File: src/rtl/lane_collector_pkg.sv
// Shared constants and helpers for the lane collector: control state encoding
// and the lane-pointer width function.
package lane_collector_pkg;

  localparam logic [0:0] COLLECT = 1'b0;
  localparam logic [0:0] HOLD    = 1'b1;

  // Lane pointer width; a single-lane collector still carries a 1-bit pointer.
  function automatic int unsigned clog2_min1(input int unsigned n);
    return (n <= 2) ? 1 : $clog2(n);
  endfunction

endpackage

File: src/rtl/lane_collector_if.sv
// Input word stream and output group stream of the lane collector.
interface lane_collector_if #(
  parameter int unsigned DATA_WIDTH = 8,
  parameter int unsigned N          = 4
);
  logic                  in_valid;
  logic                  in_ready;
  logic [DATA_WIDTH-1:0] in_data;
  logic                  in_last;
  logic                  out_valid;
  logic                  out_ready;
  logic [N*DATA_WIDTH-1:0] out_data;
  logic [N-1:0]          out_mask;
  logic                  out_last;

  modport master (
    output in_valid, in_data, in_last, out_ready,
    input  in_ready, out_valid, out_data, out_mask, out_last
  );

  modport slave (
    input  in_valid, in_data, in_last, out_ready,
    output in_ready, out_valid, out_data, out_mask, out_last
  );
endinterface

File: src/rtl/lane_collector_demux.sv
// N-way word demultiplexer: routes data_i to lane sel_i and raises that lane's
// write enable. Lane 0 occupies the MSB slice and MSB enable bit.
module lane_collector_demux
  import lane_collector_pkg::*;
#(
  parameter  int unsigned DATA_WIDTH = 8,
  parameter  int unsigned N          = 4,
  localparam int unsigned SEL_WIDTH  = clog2_min1(N)
) (
  input  logic [DATA_WIDTH-1:0]   data_i,
  input  logic [SEL_WIDTH-1:0]    sel_i,
  input  logic                    en_i,
  output logic [N*DATA_WIDTH-1:0] lanes_o,
  output logic [N-1:0]            we_o
);

  always_comb begin
    lanes_o = '0;
    we_o    = '0;
    for (int unsigned j = 0; j < N; j++) begin
      if (en_i && (sel_i == SEL_WIDTH'(j))) begin
        lanes_o[N*DATA_WIDTH-1-j*DATA_WIDTH -: DATA_WIDTH] = data_i;
        we_o[N-1-j] = 1'b1;
      end
    end
  end

endmodule

File: src/rtl/lane_collector.sv
// Serial-to-parallel lane collector: gathers N words into one group, with a
// collection register and an output register so it streams at one word/cycle.
module lane_collector
  import lane_collector_pkg::*;
#(
  parameter  int unsigned DATA_WIDTH = 8,
  parameter  int unsigned N          = 4,
  localparam int unsigned SEL_WIDTH  = clog2_min1(N)
) (
  input  logic                 clk,
  input  logic                 rst_n,
  input  logic                 clear,
  lane_collector_if.slave      bus,
  output logic [SEL_WIDTH-1:0] lane_sel
);

  logic                    rdy_q;
  logic [0:0]              state_q,     state_d;
  logic [SEL_WIDTH-1:0]    sel_q,       sel_d;
  logic [N*DATA_WIDTH-1:0] coll_data_q, coll_data_d;
  logic [N-1:0]            coll_mask_q, coll_mask_d;
  logic                    pend_last_q, pend_last_d;
  logic                    out_valid_q, out_valid_d;
  logic [N*DATA_WIDTH-1:0] out_data_q,  out_data_d;
  logic [N-1:0]            out_mask_q,  out_mask_d;
  logic                    out_last_q,  out_last_d;

  logic                    in_ready;
  logic                    accept;
  logic                    complete;
  logic                    slot_free;
  logic [N*DATA_WIDTH-1:0] lanes;
  logic [N-1:0]            lane_we;
  logic [N*DATA_WIDTH-1:0] merged_data;
  logic [N-1:0]            merged_mask;

  assign in_ready  = rdy_q && (state_q == COLLECT);
  assign accept    = bus.in_valid && in_ready && !clear;
  assign complete  = accept && ((sel_q == SEL_WIDTH'(N-1)) || bus.in_last);
  assign slot_free = !out_valid_q || bus.out_ready;

  lane_collector_demux #(
    .DATA_WIDTH (DATA_WIDTH),
    .N          (N)
  ) u_demux (
    .data_i  (bus.in_data),
    .sel_i   (sel_q),
    .en_i    (accept),
    .lanes_o (lanes),
    .we_o    (lane_we)
  );

  always_comb begin
    merged_data = coll_data_q;
    for (int unsigned j = 0; j < N; j++) begin
      if (lane_we[N-1-j]) begin
        merged_data[N*DATA_WIDTH-1-j*DATA_WIDTH -: DATA_WIDTH] =
          lanes[N*DATA_WIDTH-1-j*DATA_WIDTH -: DATA_WIDTH];
      end
    end
    merged_mask = coll_mask_q | lane_we;
  end

  always_comb begin
    state_d     = state_q;
    sel_d       = sel_q;
    coll_data_d = coll_data_q;
    coll_mask_d = coll_mask_q;
    pend_last_d = pend_last_q;
    out_valid_d = out_valid_q;
    out_data_d  = out_data_q;
    out_mask_d  = out_mask_q;
    out_last_d  = out_last_q;

    if (out_valid_q && bus.out_ready) begin
      out_valid_d = 1'b0;
    end

    if (state_q == HOLD) begin
      if (slot_free) begin
        out_valid_d = 1'b1;
        out_data_d  = coll_data_q;
        out_mask_d  = coll_mask_q;
        out_last_d  = pend_last_q;
        coll_data_d = '0;
        coll_mask_d = '0;
        pend_last_d = 1'b0;
        state_d     = COLLECT;
      end
    end else if (accept) begin
      sel_d = complete ? '0 : sel_q + SEL_WIDTH'(1);
      // A completing word bypasses the collection register when the slot is free.
      if (complete && slot_free) begin
        out_valid_d = 1'b1;
        out_data_d  = merged_data;
        out_mask_d  = merged_mask;
        out_last_d  = bus.in_last;
        coll_data_d = '0;
        coll_mask_d = '0;
      end else begin
        coll_data_d = merged_data;
        coll_mask_d = merged_mask;
        if (complete) begin
          pend_last_d = bus.in_last;
          state_d     = HOLD;
        end
      end
    end

    if (clear) begin
      state_d     = COLLECT;
      sel_d       = '0;
      coll_data_d = '0;
      coll_mask_d = '0;
      pend_last_d = 1'b0;
      out_valid_d = 1'b0;
      out_data_d  = '0;
      out_mask_d  = '0;
      out_last_d  = 1'b0;
    end
  end

  always_ff @(posedge clk or negedge rst_n) begin
    if (!rst_n) begin
      rdy_q       <= 1'b0;
      state_q     <= COLLECT;
      sel_q       <= '0;
      coll_data_q <= '0;
      coll_mask_q <= '0;
      pend_last_q <= 1'b0;
      out_valid_q <= 1'b0;
      out_data_q  <= '0;
      out_mask_q  <= '0;
      out_last_q  <= 1'b0;
    end else begin
      rdy_q       <= 1'b1;
      state_q     <= state_d;
      sel_q       <= sel_d;
      coll_data_q <= coll_data_d;
      coll_mask_q <= coll_mask_d;
      pend_last_q <= pend_last_d;
      out_valid_q <= out_valid_d;
      out_data_q  <= out_data_d;
      out_mask_q  <= out_mask_d;
      out_last_q  <= out_last_d;
    end
  end

  assign bus.in_ready  = in_ready;
  assign bus.out_valid = out_valid_q;
  assign bus.out_data  = out_data_q;
  assign bus.out_mask  = out_mask_q;
  assign bus.out_last  = out_last_q;
  assign lane_sel      = sel_q;

endmodule

File: src/flat_wrapper.sv
// flat-port wrapper written by rule: the top's interface ports become plain ports
module lane_collector_flat import lane_collector_pkg::*;
#(
  parameter  int unsigned DATA_WIDTH = 8,
  parameter  int unsigned N          = 4,
  localparam int unsigned SEL_WIDTH  = clog2_min1(N)
)
  (clk, rst_n, clear, lane_sel, bus_in_valid, bus_in_data, bus_in_last, bus_out_ready, bus_in_ready, bus_out_valid, bus_out_data, bus_out_mask, bus_out_last);
  lane_collector_if #(.DATA_WIDTH(DATA_WIDTH), .N(N)) bus_i ();
  input  logic clk;
  input  logic rst_n;
  input  logic clear;
  output logic [SEL_WIDTH-1:0] lane_sel;
  input wire logic [$bits(bus_i.in_valid)-1:0] bus_in_valid;
  input wire logic [$bits(bus_i.in_data)-1:0] bus_in_data;
  input wire logic [$bits(bus_i.in_last)-1:0] bus_in_last;
  input wire logic [$bits(bus_i.out_ready)-1:0] bus_out_ready;
  output wire logic [$bits(bus_i.in_ready)-1:0] bus_in_ready;
  output wire logic [$bits(bus_i.out_valid)-1:0] bus_out_valid;
  output wire logic [$bits(bus_i.out_data)-1:0] bus_out_data;
  output wire logic [$bits(bus_i.out_mask)-1:0] bus_out_mask;
  output wire logic [$bits(bus_i.out_last)-1:0] bus_out_last;
  assign bus_i.in_valid = bus_in_valid;
  assign bus_i.in_data = bus_in_data;
  assign bus_i.in_last = bus_in_last;
  assign bus_i.out_ready = bus_out_ready;
  assign bus_in_ready = bus_i.in_ready;
  assign bus_out_valid = bus_i.out_valid;
  assign bus_out_data = bus_i.out_data;
  assign bus_out_mask = bus_i.out_mask;
  assign bus_out_last = bus_i.out_last;
  lane_collector #(.DATA_WIDTH(DATA_WIDTH), .N(N)) u_core (.clk(clk), .rst_n(rst_n), .clear(clear), .bus(bus_i), .lane_sel(lane_sel));
endmodule
File: config.mk
export PLATFORM = ihp-sg13g2
export DESIGN_NAME = lane_collector_flat
export DESIGN_NICKNAME = d
export VERILOG_FILES = /design/src/rtl/lane_collector_pkg.sv /design/src/rtl/lane_collector_if.sv /design/src/rtl/lane_collector_demux.sv /design/src/rtl/lane_collector.sv /design/src/flat_wrapper.sv
export SDC_FILE = /design/constraint.sdc
export NUM_CORES = 1
export LEC_CHECK = 0
export BUFFER_PORTS_ARGS = -buffer_cell sg13g2_buf_2
export CAP_MARGIN = 10
export CORE_MARGIN = 30
export CORE_UTILIZATION = 55
export DETAILED_ROUTE_END_ITERATION = 10
export GPL_TIMING_DRIVEN = 0
export PLACE_DENSITY = 0.78
export SETUP_SLACK_MARGIN = 0.02
export SLEW_MARGIN = 20
export SYNTH_ARGS = -nofsm -noshare
export SYNTH_HDL_FRONTEND = slang
export SYNTH_SLANG_ARGS = --single-unit
File: constraint.sdc
create_clock -name clk -period 1.6 [get_ports clk]
set_input_delay 0.08 -clock clk [delete_from_list [all_inputs] [get_ports clk]]
set_output_delay 0.08 -clock clk [all_outputs]
set_load 0.03 [all_outputs]
=== Word level (Yosys, flattened, before mapping) ===
Cells that the tools add are included.

* Flip-flop bits (word level): 79
* Output and inout bits: 41
* Word-level logic and storage cells: 101

* $add $sub $neg: 1
* Eq/ne operators: 6
* Mux-type cells: 59
* Bitwise gates (word level): 2
* Reduce and logical (&&, ||, !) cells: 23

{| class="wikitable"
|+ Operator list
! cell !! number
|-
| 2-to-1 mux 32 bit || 10
|-
| 2-to-1 mux 8 bit || 8
|-
| 2-to-1 mux 4 bit || 10
|-
| 2-to-1 mux 1 bit || 27
|-
| logical AND 1 bit || 10
|-
| nonzero test 3 bit || 3
|-
| 2-to-1 mux 2 bit || 4
|-
| equality test 2 bit (second input constant) || 2
|-
| OR 4 bit || 1
|-
| AND reduction 2 bit || 2
|-
| AND reduction 4 bit || 1
|-
| != test 3 x 2 -> 1 bit (second input constant) || 1
|-
| != test 3 bit (second input constant) || 1
|-
| AND reduction 3 bit || 1
|-
| adder 2 x 1 -> 2 bit (second input constant) || 1
|-
| equality test 2 x 1 -> 1 bit (second input constant) || 1
|-
| zero test 1 bit || 2
|-
| zero test 2 bit || 1
|-
| logical OR 1 bit || 2
|-
| != test 2 bit (second input constant) || 1
|-
| nonzero test 2 bit || 1
|-
| NOT 1 bit || 1
|}

=== Depth between registers and ports, before layout ===
Gate-level depths: netlist of run 1.

* Word-level depth: 11
* Gate-level depth with buffers: 8
* Gate-level depth less buffers: 4

=== Modules after synthesis ===
Synthesis of run 1 repeated with hierarchy kept, for this count alone.

* Cells, all modules: 474
* Area, all modules: 7484.4 µm²

{| class="wikitable"
|+ Modules (own cells, without submodules)
! module !! times used !! cells an instance !! area each (µm²)
|-
| lane_collector || 1 || 414 || 6912.9
|-
| lane_collector_demux || 1 || 60 || 571.5
|}

=== Worst setup path after synthesis of run 1 ===
Ideal clock, no wire load.

* Path type: register to register
* From: register u_core.sel_q[1], in the netlist u_core.lane_sel[1]
* To: register u_core.out_data_q[0], in the netlist u_core.bus.out_data[0]
* Library setup time: 127 ps
* Data arrival time: 1034 ps
* Path slack: 439 ps
* Stages on the path, launching flop included: 8
* Clock period less this slack: 1161 ps
* Cell sequence: dfrbpq_1 > buf_8 > a21o_2 > nand4_1 > a21o_1 > buf_4 > buf_8 > o21ai_1

* Longest elaborated chain between the ends: 8

{| class="wikitable"
|+ RTL lines
! what !! line !! source
|-
| from (decl) || lane_collector.sv:19 || <nowiki>logic [SEL_WIDTH-1:0] sel_q, sel_d;</nowiki>
|-
| from (signal assigned) || lane_collector.sv:138 || <nowiki>sel_q <= sel_d;</nowiki>
|-
| equality test 2 bit * || lane_collector_demux.sv:21, lane_collector.sv:39 ||
|-
| logical AND 1 bit || lane_collector_demux.sv:21 || <nowiki>if (en_i && (sel_i == SEL_WIDTH'(j))) begin</nowiki>
|-
| 2-to-1 mux 8 bit / 2-to-1 mux 1 bit (equally long branches) || lane_collector_demux.sv:21 ||
|-
| 2-to-1 mux 8 bit || lane_collector.sv:56 || <nowiki>if (lane_we[N-1-j]) begin</nowiki>
|-
| 2-to-1 mux 32 bit || lane_collector.sv:93 || <nowiki>if (complete && slot_free) begin</nowiki>
|-
| 2-to-1 mux 32 bit || lane_collector.sv:90 || <nowiki>end else if (accept) begin</nowiki>
|-
| 2-to-1 mux 32 bit || lane_collector.sv:79 || <nowiki>if (state_q == HOLD) begin</nowiki>
|-
| 2-to-1 mux 32 bit || lane_collector.sv:110 || <nowiki>if (clear) begin</nowiki>
|-
| to (signal assigned) || lane_collector.sv:143 || <nowiki>out_data_q <= out_data_d;</nowiki>
|-
| to (decl) || lane_collector.sv:24 || <nowiki>logic [N*DATA_WIDTH-1:0] out_data_q, out_data_d;</nowiki>
|}

Mark *: on every way between the ends. The rest lies on a longest branch, timed or not. The select of a mux whose other input is x is not followed.
A chain may end at the register's enable or synchronous reset.

=== Worst setup path after layout of run 1 ===
* From: register u_core.state_q
* To: register u_core.coll_data_q[21]

* Longest elaborated chain between the ends: 11

{| class="wikitable"
|+ RTL lines
! what !! line !! source
|-
| from (decl) || lane_collector.sv:18 || <nowiki>logic [0:0] state_q, state_d;</nowiki>
|-
| from (signal assigned) || lane_collector.sv:137 || <nowiki>state_q <= state_d;</nowiki>
|-
| NOT 1 bit || lane_collector.sv:37 || <nowiki>assign in_ready = rdy_q && (state_q == COLLECT);</nowiki>
|-
| logical AND 1 bit || lane_collector.sv:37 ||
|-
| logical AND 1 bit (2 in a row) || lane_collector.sv:38 || <nowiki>assign accept = bus.in_valid && in_ready && !clear;</nowiki>
|-
| logical AND 1 bit || lane_collector_demux.sv:21 ||
|-
| 2-to-1 mux 8 bit / 2-to-1 mux 1 bit (equally long branches) || lane_collector_demux.sv:21 ||
|-
| 2-to-1 mux 8 bit || lane_collector.sv:56 ||
|-
| 2-to-1 mux 32 bit || lane_collector.sv:93 ||
|-
| 2-to-1 mux 32 bit || lane_collector.sv:90 ||
|-
| 2-to-1 mux 32 bit || lane_collector.sv:79 ||
|-
| 2-to-1 mux 32 bit || lane_collector.sv:110 ||
|-
| to (signal assigned) || lane_collector.sv:139 || <nowiki>coll_data_q <= coll_data_d;</nowiki>
|-
| to (decl) || lane_collector.sv:20 || <nowiki>logic [N*DATA_WIDTH-1:0] coll_data_q, coll_data_d;</nowiki>
|}

Parallel ways exist; a longest one is shown, timed or not. The select of a mux whose other input is x is not followed.

==> impl_metrics.json, run 1 <==
{
  "outcome": "complete, but fails checks",
  "violations": "max-fanout violations",
  "syn_area_per_cell_um2": 16.6,
  "worstPathRequired_ns": 1.81,
  "clock_sinks": 79,
  "wl_metal3_mm": 8.02,
  "synthCells": 468,
  "dieArea_um2": 32000,
  "final_cell_mix": "nand3_1 (84), dfrbpq_1 (78), buf_2 (73)",
  "num_antenna_cells": 0,
  "hold_viol": 0,
  "vdd_ir_drop_max_v": 0.00828,
  "syn_area_um2": 7790,
  "p_per_area_nw_per_um2": 473,
  "ys_ff_latch": 79,
  "die_w_um": 179,
  "setup.worst_path.start_class": "flop",
  "hold_path_class": "primary input to flop",
  "syn2layout_area_growth_pct": 19.9,
  "core_um2": 13900,
  "postPlaceCellArea_um2": 8610,
  "hp-start": "bus_in_valid",
  "cp_common_cell": "buf_4",
  "worstRegToRegCells": 12,
  "place_hpwl_mm": 14.0,
  "routed_wl_mm": 18.4,
  "first_pass_iters": 4,
  "seqCellArea_um2": 3870,
  "cts_max_path_buffers": 2,
  "leakagePower_nw": 357,
  "drc": 0,
  "criticalPathCategory": "flop to flop",
  "synth_seq_area_share_pct": 49.7,
  "rows": 31,
  "final_cells": 602,
  "multiInputGateArea_um2": 3080,
  "cap_violations": 0,
  "dr_total_vias": 3960,
  "pre_cts_slack_ns": -0.384,
  "metal2Wirelength_mm": 9.03,
  "path_max_fanout": 8,
  "postRouteAntennaNets": 0,
  "fmax_mhz": 659,
  "viasPerCell": 6.58,
  "skew_ns": 0.00572,
  "layout_commonest_cell": "nand3_1",
  "cts_buffers": 17,
  "stdcell_area_um2": 9340,
  "htreeDepth": 4,
  "gp_congestion": 0.505,
  "cpPeakStageDelay_ns": 0.20,
  "rsz0062_at_grt": "yes",
  "hold_path_depth": 4,
  "total_power_mw": 4.42,
  "drive_above_1_share_pct": 22.1,
  "grt_max_degree": 17,
  "slew-limit-headroom_pct": 83.6,
  "crit_chain": "buf_16 > buf_4 > nand3b_1 > buf_4 > buf_4 > nor3_2 > buf_4 > buf_4 > buf_8 > buf_4 > nand3_1 > nand3_1",
  "r2r-end": "u_core.coll_data_q[21]",
  "drv_fanout": 1,
  "critical_path_buf_inv_count": 8,
  "worstMarginPinSlew_ns": 0.410,
  "r2r_setup_slack_ns": 0.08,
  "min_period_ns": 1.52,
  "yosysWarningCount": 1,
  "fin_crit_sh_pct": 94.9,
  "nNetsFinal": 617,
  "place_inst": 568,
  "setup_violations": 0,
  "cts_tree": "done",
  "clk_pin_slew_ns": 0.03,
  "drt_iter0_markers": 318,
  "cts_root_buf": "buf_4",
  "wl_per_cell_um": 30.6,
  "worst_setup_path_end_kind": "flop",
  "reg2reg_from": "u_core.state_q",
  "top_layer": "Metal5",
  "initial_utilization_pct": 56.1,
  "io_buffers": 52,
  "finalMaxSlewViolations": 0,
  "grt_pass1_wl_mm": 27.6,
  "insertion_delay_ns": 0.33,
  "nFillCells": 648,
  "grt_pass1_vias": 3961,
  "cp_data_arrival_time_ns": 1.73,
  "antenna_found_initial": 0,
  "cp_top_family": "buffers and inverters",
  "min_to": "u_core.pend_last_q",
  "grt_overflow_total": 0,
  "cp_slowest_cell": "dfrbpq_2",
  "track_usage_pct": 7.81,
  "layout_setup_ws_ns": 0.0816,
  "num_io_pins": 55,
  "die_y_um": 179,
  "synth_nets": 482,
  "synth_cell_type_count": 31,
  "taps": 0,
  "dr_wl_metal4_mm": 1.30
}
## synthesized netlist by cell type (all sizes together)
cell type / count / share of area [%]
nand3: 84 / 9.8
dfrbpq: 79 / 50
o21ai: 72 / 8.4
inv: 44 / 3.1
buf: 43 / 7.6
mux2: 34 / 7.9
nand2: 30 / 2.8
and2: 25 / 2.9
a22oi: 12 / 1.7
nor2: 12 / 1.2
a21oi: 8 / 0.93
nand2b: 5 / 0.65
nor3: 4 / 0.56
nand3b: 3 / 0.49
nor2b: 3 / 0.40
nor4: 3 / 0.84
a21o: 2 / 0.35
nand4: 2 / 0.28
a221oi: 1 / 0.19
and4: 1 / 0.19
tiehi: 1 / 0.093
## worst reg2reg max path, stage delays in order, from the launching register on
cell and delay [ns]:
dfrbpq_2 0.20, buf_16 0.07, buf_4 0.09, nand3b_1 0.12
buf_4 0.10, buf_4 0.09, nor3_2 0.11, buf_4 0.13
buf_4 0.12, buf_8 0.09, buf_4 0.12, nand3_1 0.10
nand3_1 0.06
## metrics by stage
stage / hold WS [ns] / setup TNS (ns) / utilization (%)
after global routing: 0.00991 / 0 / 67.2
after CTS: 0.00243 / 0 / 66.5
final: 0.0272 / 0 / 67.2
after detailed placement: 0.281 / -11.21 / 62.0
after floorplan: 0.177 / 0 / -
after global placement: 0.275 / 0 / 59.4
## power breakdown
part | internal (mW) | total [mW] | switching (mW)
Combinational | 0.146 | 0.375 | 0.229
Clock | 0.755 | 1.27 | 0.513
Sequential | 2.75 | 2.78 | 0.0264
## final cells by class
class	count	share of cell area, %
clock inverter	1	0.0583
inverter	44	2.57
tie	1	0.0777
sequential	79	41.5
buffer	43	6.32
timing repair buffer	116	12.3
multi-input combinational	301	33.0
clock buffer	17	4.20
## cell families (layout without fill, tap and decap cells)
kind of cell	Yosys count	after routing	synth area share (%)
other	1	1	0.0932
AND/OR/NAND/NOR	172	172	20.1
AO/OA/AOI/OAI	95	95	11.5
multiplexers	34	34	7.92
buffers and inverters	87	221	10.6
flip-flops	79	79	49.7
## sequential cells by signal, indices dropped and copies added, names as in the netlist
signal / flops
u_core.bus.out_valid: 1
u_core.pend_last_q: 1
u_core.coll_data_q: 32
u_core.rdy_q: 1
u_core.bus.out_mask: 4
u_core.coll_mask_q: 4
u_core.state_q: 1
u_core.lane_sel: 2
u_core.bus.out_data: 32
u_core.bus.out_last: 1
## worst max path at each step
| stage | from | slack (ns) | depth (start not counted) | endpoint |
|---|---|---|---|---|
| 6_report | u_core.state_q | 0.08 | 12 | u_core.coll_data_q[21] |
| 5_1_grt | u_core.state_q | 0.0004 | 12 | u_core.bus.out_mask[3] |
| 4_1_cts | u_core.state_q | 0.01 | 12 | u_core.coll_data_q[25] |
| 3_5_place_dp | u_core.state_q | -0.38 | 12 | u_core.coll_data_q[25] |
| 3_3_place_gp | rst_n | 0.29 | 1 | u_core.bus.out_data[30] |
| 2_1_floorplan | u_core.lane_sel[1] | 0.44 | 7 | u_core.bus.out_data[0] |
## repair_timing
action                                 4_1_cts  5_1_grt
hold buffers                                 9        0
setup endpoints to repair                   60       52
endpoints found under the hold margin       23        0
setup buffers                                2        5
resized for setup                           20       14
pin swaps                                    3        3
## metal layers
metal | up-vias | track usage, %
Metal2 | 1829 | 19.7
Metal3 | 197 | 11.9
Metal4 | 7 | 0.549
Metal1 | 1927 | -
Metal5 | - | 0
Note: power is estimated with default switching activity, not from simulation.
==> run 2, diff against run 1 <==
--- a/config.mk
+++ b/config.mk
@@ -5,12 +5,15 @@
 export SDC_FILE = /design/constraint.sdc
 export NUM_CORES = 1
 export LEC_CHECK = 0
+export ABC_AREA = 1
 export BUFFER_PORTS_ARGS = -buffer_cell sg13g2_buf_2
 export CAP_MARGIN = 10
+export CORE_ASPECT_RATIO = 0.7
 export CORE_MARGIN = 30
 export CORE_UTILIZATION = 55
 export DETAILED_ROUTE_END_ITERATION = 10
 export GPL_TIMING_DRIVEN = 0
+export HOLD_SLACK_MARGIN = 0.03
 export PLACE_DENSITY = 0.78
 export SETUP_SLACK_MARGIN = 0.02
 export SLEW_MARGIN = 20
==> impl_metrics.json, run 2 <==
{
  "outcome": "complete, but fails checks",
  "violations": "max-fanout violations",
  "total_power_mw": 5.27,
  "skew_ns": 0.00378,
  "worst_setup_path_end_kind": "flop",
  "antenna_found_initial": 0,
  "drv_fanout": 1,
  "syn_area_per_cell_um2": 13.8,
  "critical_path_buf_inv_count": 6,
  "leakagePower_nw": 312,
  "final_cell_mix": "nand2_1 (257), dfrbpq_1 (79), buf_2 (75)",
  "place_hpwl_mm": 12.3,
  "synth_nets": 556,
  "synth_top_area_share_pct": 51.6,
  "syn_area_um2": 7500,
  "use_metal2_pct": 17.4,
  "synthFlopType": "dfrbpq_1",
  "dr_wl_metal4_um": 612,
  "wl_metal3_mm": 7.32,
  "rsz0062_at_grt": "yes",
  "p_per_area_nw_per_um2": 575,
  "synth.most_common_cell": "nand2_1",
  "htreeDepth": 4,
  "grt_use_metal3_pct": 11.4,
  "routed_wl_mm": 16.1,
  "criticalPathCategory": "flop to flop",
  "drt_iter0_markers": 195,
  "pre_cts_slack_ns": -0.103,
  "die_w_um": 200,
  "hold_viol": 0,
  "postRouteAntennaNets": 0,
  "metal2Wirelength_mm": 8.21,
  "worstPathRequired_ns": 1.77,
  "min_period_ns": 1.49,
  "synth.top_cells.by_count": "nand2_1 (257), dfrbpq_1 (79), inv_1 (51)",
  "hold_path_class": "primary input to flop",
  "taps": 0,
  "setup_violations": 0,
  "metal4_usage_pct": 0,
  "synthCells": 542,
  "cap_violations": 0,
  "grt_max_degree": 17,
  "clock_sinks": 79,
  "gp_congestion": 0.490,
  "grt_pass1_wl_mm": 24.8,
  "slew-limit-headroom_pct": 90.1,
  "io_buffers": 53,
  "cts_max_path_buffers": 2,
  "cts_tree": "done",
  "ys_ff_latch": 79,
  "num_antenna_cells": 0,
  "vdd_ir_drop_max_v": 0.0131,
  "cp_data_arrival_time_ns": 1.66,
  "layout_commonest_cell": "nand2_1",
  "crit_chain": "inv_2 > nand3_1 > buf_1 > a21oi_2 > inv_2 > a21oi_2 > buf_8 > buf_8 > buf_1 > nand2_1 > nand2_1",
  "yosysWarningCount": 1,
  "place_inst": 637,
  "fmax_mhz": 671,
  "yosys-top-cells-area": "dfrbpq_1 (52%), nand2_1 (25%), nand3_1 (4.5%)",
  "num_io_pins": 55,
  "cts_buffers": 17,
  "dieArea_um2": 31500,
  "die_y_um": 158,
  "initial_utilization_pct": 57.0,
  "syn2layout_area_growth_pct": 22.3,
  "synth_cell_type_count": 19,
  "core_um2": 13200,
  "cpPeakStageDelay_ns": 0.21,
  "grt_pass1_vias": 3826,
  "viasPerCell": 5.65,
  "first_pass_iters": 4,
  "synth_area_leader_cell": "dfrbpq_1",
  "rows": 25,
  "grt_overflow_total": 0,
  "layout_setup_ws_ns": 0.110,
  "dr_total_vias": 3760,
  "cts_root_buf": "buf_8",
  "fin_crit_sh_pct": 93.1,
  "track_usage_pct": 7.03,
  "drc": 0,
  "synth_seq_area_share_pct": 51.6,
  "tns_ns": 0,
  "setup.worst_path.start_class": "flop",
  "worstMarginPinSlew_ns": 0.249,
  "final_cells": 665,
  "clk_pin_slew_ns": 0.03,
  "finalMaxSlewViolations": 0,
  "cp_top_family": "buffers and inverters",
  "insertion_delay_ns": 0.29,
  "drive_above_1_share_pct": 16.5,
  "nNetsFinal": 680,
  "busiest_layer": "Metal2",
  "wl_per_cell_um": 24.3,
  "cp_slowest_cell": "dfrbpq_1",
  "path_max_fanout": 8
}
run 2: cell count changes after synthesis, moves of 7 or more:
| cell | delta |
|---|---|
| a22oi_1 | -12 |
| nand2b_1 | +28 |
| buf_4 | -9 |
| nand3_1 | -47 |
| o21ai_1 | -65 |
| nand2_1 | +228 |
| nor2b_1 | +32 |
| and2_1 | -25 |
| nor2_1 | -7 |
| inv_1 | +7 |
| mux2_1 | -34 |
run 2: power breakdown:
| group | switching, mW | total (mW) | internal [mW] |
|---|---|---|---|
| logic | 0.218 | 0.355 | 0.137 |
| registers | 0.0188 | 2.77 | 2.75 |
| clock network | 0.650 | 2.15 | 1.50 |
run 2: cell families after synthesis:
logic type | synth area share (%)
simple gates | 38.3
buf+inv | 8.11
flops | 51.6
compound gates | 1.84
other cells | 0.0968
run 2: stage by stage:
| step | util [%] | instance area (µm²) | hold slack (ns) |
|---|---|---|---|
| detailed placement | 63.0 | 8280 | 0.282 |
| global route | 69.7 | 9170 | 0.0756 |
| global placement | 60.6 | 7980 | 0.280 |
| floorplan | - | 7500 | 0.177 |
| finish | 69.7 | 9170 | 0.0795 |
| CTS | 69.3 | 9120 | 0.0729 |
run 2: layout make-up:
type,count,area [µm²]
Multi-Input combinational cell,382,3010
Sequential cell,79,3870
Clock buffer,17,749
Tie cell,1,7.26
Clock inverter,1,5.44
Buffer,26,308
Timing Repair Buffer,105,914
Fill cell,640,3990
Inverter,54,299
run 2: tightest hold or removal path: stages:
cell,delay [ns]
buf_4,0.10
o21ai_1,0.06
nand2_1,0.05
nand2_1,0.05
run 2: per-layer routing:
| metal | vias to the layer above | share of wire, % |
|---|---|---|
| Metal1 | 1941 | - |
| Metal2 | 1723 | 51 |
| Metal3 | 96 | 45 |
| Metal4 | 0 | 3.8 |
| Metal5 | - | 0 |
run 2: path summary, 6_finish.rpt:
path	depth (start not counted)	end	startpoint	slack, ns
setup / recovery	11	u_core.bus.out_mask[1]	u_core.state_q	0.11
hold / removal	4	u_core.bus.out_mask[2]	clear	0.08
setup reg to reg	11	u_core.bus.out_mask[1]	u_core.state_q	0.11
hold reg to reg	2	u_core.bus.out_data[18]	u_core.bus.out_data[18]	0.29
max in group asynchronous	3	u_core.coll_data_q[5]	rst_n	1.08
min in group asynchronous	2	u_core.coll_mask_q[1]	rst_n	0.18
run 2: what timing repair did:
action	4_1_cts	5_1_grt
endpoints found under the hold margin	3	0
gates resized for setup	0	10
setup buffers	6	2
endpoints found under the setup margin	25	64
pin swaps	1	1
hold buffers	2	0
==> run 3, diff against run 2 <==
--- a/config.mk
+++ b/config.mk
@@ -12,11 +12,13 @@
 export CORE_MARGIN = 30
 export CORE_UTILIZATION = 55
 export DETAILED_ROUTE_END_ITERATION = 10
-export GPL_TIMING_DRIVEN = 0
+export GPL_TIMING_DRIVEN = 1
 export HOLD_SLACK_MARGIN = 0.03
 export PLACE_DENSITY = 0.78
 export SETUP_SLACK_MARGIN = 0.02
 export SLEW_MARGIN = 20
 export SYNTH_ARGS = -nofsm -noshare
 export SYNTH_HDL_FRONTEND = slang
+export SYNTH_HIERARCHICAL = 1
 export SYNTH_SLANG_ARGS = --single-unit
+export TNS_END_PERCENT = 10
==> impl_metrics.json, run 3 <==
{
  "min_period_ns": 1.50,
  "syn_area_um2": 7740,
  "cts_root_buf": "buf_8",
  "grt_max_degree": 17,
  "synth_top_area_share_pct": 50.0,
  "io_buffers": 54,
  "p_per_area_nw_per_um2": 574,
  "wl_metal3_mm": 7.38,
  "cp_top_family": "buffers and inverters",
  "path_max_fanout": 6,
  "clock_sinks": 79,
  "num_antenna_cells": 0,
  "worst_setup_path_end_kind": "flop",
  "drt_iter0_markers": 226,
  "slew-limit-headroom_pct": 86.3,
  "nNetsFinal": 694,
  "finalMaxSlewViolations": 0,
  "yosys-top-cells-area": "dfrbpq_1 (50%), o21ai_1 (14%), nand2_1 (13%)",
  "cp_common_cell": "o21ai_1",
  "layout_setup_ws_ns": 0.101,
  "criticalPathCategory": "primary input to flop",
  "setup.worst_path.start_class": "primary input",
  "core_um2": 13900,
  "wl_per_cell_um": 23.8,
  "synth_nets": 575,
  "htreeDepth": 4,
  "drc": 0,
  "first_pass_iters": 4,
  "track_usage_pct": 6.70,
  "postRouteAntennaNets": 0,
  "multiInputGateArea_um2": 3050,
  "clk_pin_slew_ns": 0.03,
  "synth_seq_area_share_pct": 50.0,
  "dr_total_vias": 4075,
  "nFillCells": 698,
  "hold_path_class": "primary input to flop",
  "cap_violations": 0,
  "crit_chain": "dlygate4sd3_1 > buf_2 > nor2_2 > nand2_2 > inv_1 > nand3_1 > inv_1 > buf_1 > buf_1 > o21ai_1 > nand2_1 > o21ai_1 > nand2_1 > o21ai_1",
  "synthCells": 561,
  "hold_path_depth": 4,
  "insertion_delay_ns": 0.29,
  "hold_viol": 0,
  "cp.depth": 14,
  "cpPeakStageDelay_ns": 0.36,
  "rows": 26,
  "viasPerCell": 6.00,
  "worstMarginPinSlew_ns": 0.344,
  "layout_commonest_cell": "nand2_1",
  "cts_max_path_buffers": 2,
  "vdd_ir_drop_max_v": 0.0223,
  "synthFlopType": "dfrbpq_1",
  "metal2Wirelength_mm": 8.04,
  "synth.top_cells.by_count": "nand2_1 (143), o21ai_1 (122), inv_1 (80)",
  "routed_wl_mm": 16.2,
  "skew_ns": 0.00267,
  "taps": 0,
  "cts_tree": "done",
  "grt_pass1_wl_mm": 25.2,
  "ys_ff_latch": 79,
  "dieArea_um2": 32100,
  "setup_violations": 0,
  "seqCellArea_um2": 3870,
  "fmax_mhz": 667,
  "syn_area_per_cell_um2": 13.8,
  "grt_overflow_total": 0,
  "num_io_pins": 55,
  "pre_cts_slack_ns": 0.128,
  "final_cell_mix": "nand2_1 (143), o21ai_1 (122), inv_1 (81)",
  "worstPathRequired_ns": 1.77,
  "synth.most_common_cell": "nand2_1",
  "gp_congestion": 0.516,
  "violations": "max-fanout violations",
  "cp_slowest_cell": "dlygate4sd3_1",
  "cts_buffers": 17,
  "yosysWarningCount": 5,
  "drv_fanout": 1,
  "die_w_um": 202,
  "fin_crit_sh_pct": 93.7,
  "leakagePower_nw": 343,
  "outcome": "complete, but fails checks",
  "drive_above_1_share_pct": 14.9,
  "antenna_found_initial": 0,
  "initial_utilization_pct": 55.8,
  "die_y_um": 159,
  "rsz0062_at_grt": "yes",
  "place_hpwl_mm": 12.4,
  "syn2layout_area_growth_pct": 19.9,
  "critical_path_buf_inv_count": 6,
  "dr_wl_metal4_um": 757,
  "worstRegToRegCells": 13,
  "tns_ns": 0,
  "grt_pass1_vias": 3977,
  "synth_area_leader_cell": "dfrbpq_1",
  "synth_cell_type_count": 21,
  "cp_data_arrival_time_ns": 1.67
}
[run 3: what timing repair did]
| item | in CTS | in global routing |
|---|---|---|
| setup buffers | 0 | 2 |
| resized for setup | 0 | 7 |
| endpoints found under the setup margin | 0 | 52 |
| endpoints found under the hold margin | 1 | 4 |
| hold buffers | 1 | 1 |
[run 3: cell type report]
type | count | area share [%]
Multi-Input combinational cell | 362 | 32.9
Timing Repair Buffer | 136 | 12.3
Tie cell | 1 | 0.0782
Clock inverter | 1 | 0.0587
Clock buffer | 17 | 8.08
Sequential cell | 79 | 41.7
Inverter | 83 | 4.93
[run 3: worst paths after layout]
| path | start | end | slack (ns) |
|---|---|---|---|
| max in group asynchronous | rst_n | u_core/lane_sel[1] | 0.66 |
| setup / recovery | clear | u_core/bus.out_data[21] | 0.10 |
| hold reg to reg | u_core/coll_data_q[20] | u_core/coll_data_q[20] | 0.29 |
| setup reg to reg | u_core/rdy_q | u_core/bus.out_data[21] | 0.13 |
| min in group asynchronous | rst_n | u_core/bus.out_data[17] | 0.40 |
| hold / removal | bus_out_ready | u_core/state_q | 0.06 |
[run 3: per-layer routing]
layer	GRT usage, %	up-vias	share of wire (%)
Metal4	0.0945	0	4.7
Metal3	11.0	154	46
Metal1	-	2076	-
Metal5	0	-	0
Metal2	16.3	1845	50
[run 3: through the flow]
| stage | instance area (µm²) | util (%) | std cells | hold WS (ns) | power [mW] |
|---|---|---|---|---|---|
| 3_5_place_dp | 8460 | 61.0 | 657 | 0.248 | 3.19 |
| 5_1_grt | 9280 | 66.9 | 679 | 0.0358 | 5.46 |
| 3_3_place_gp | 8460 | 61.0 | 657 | 0.243 | 3.17 |
| 4_1_cts | 9230 | 66.5 | 676 | 0.0326 | 5.33 |
| 2_1_floorplan | 7740 | - | 561 | 0.139 | 3.07 |
| 6_report | 9280 | 66.9 | 679 | 0.0568 | 5.32 |
[run 3: report_power, final]
group          internal, mW  switching [mW]
combinational         0.116           0.296
sequential             2.74          0.0288
clock                  1.50           0.647
[run 3: cell families (layout without fill, tap and decap cells)]
family                 after synthesis  count (layout)  share of synthesized area [%]
and+or+nand+nor                    222             222                           22.8
other                                1               1                         0.0938
DFF                                 79              79                           50.0
AOI/OAI and AO/OA                  140             140                           16.5
buffers and inverters              119             237                           10.6
[run 3: tightest hold or removal path, cell delays in order]
cell and delay, ns:
buf_2 0.05, inv_1 0.03, nand2_1 0.09, a21oi_1 0.06
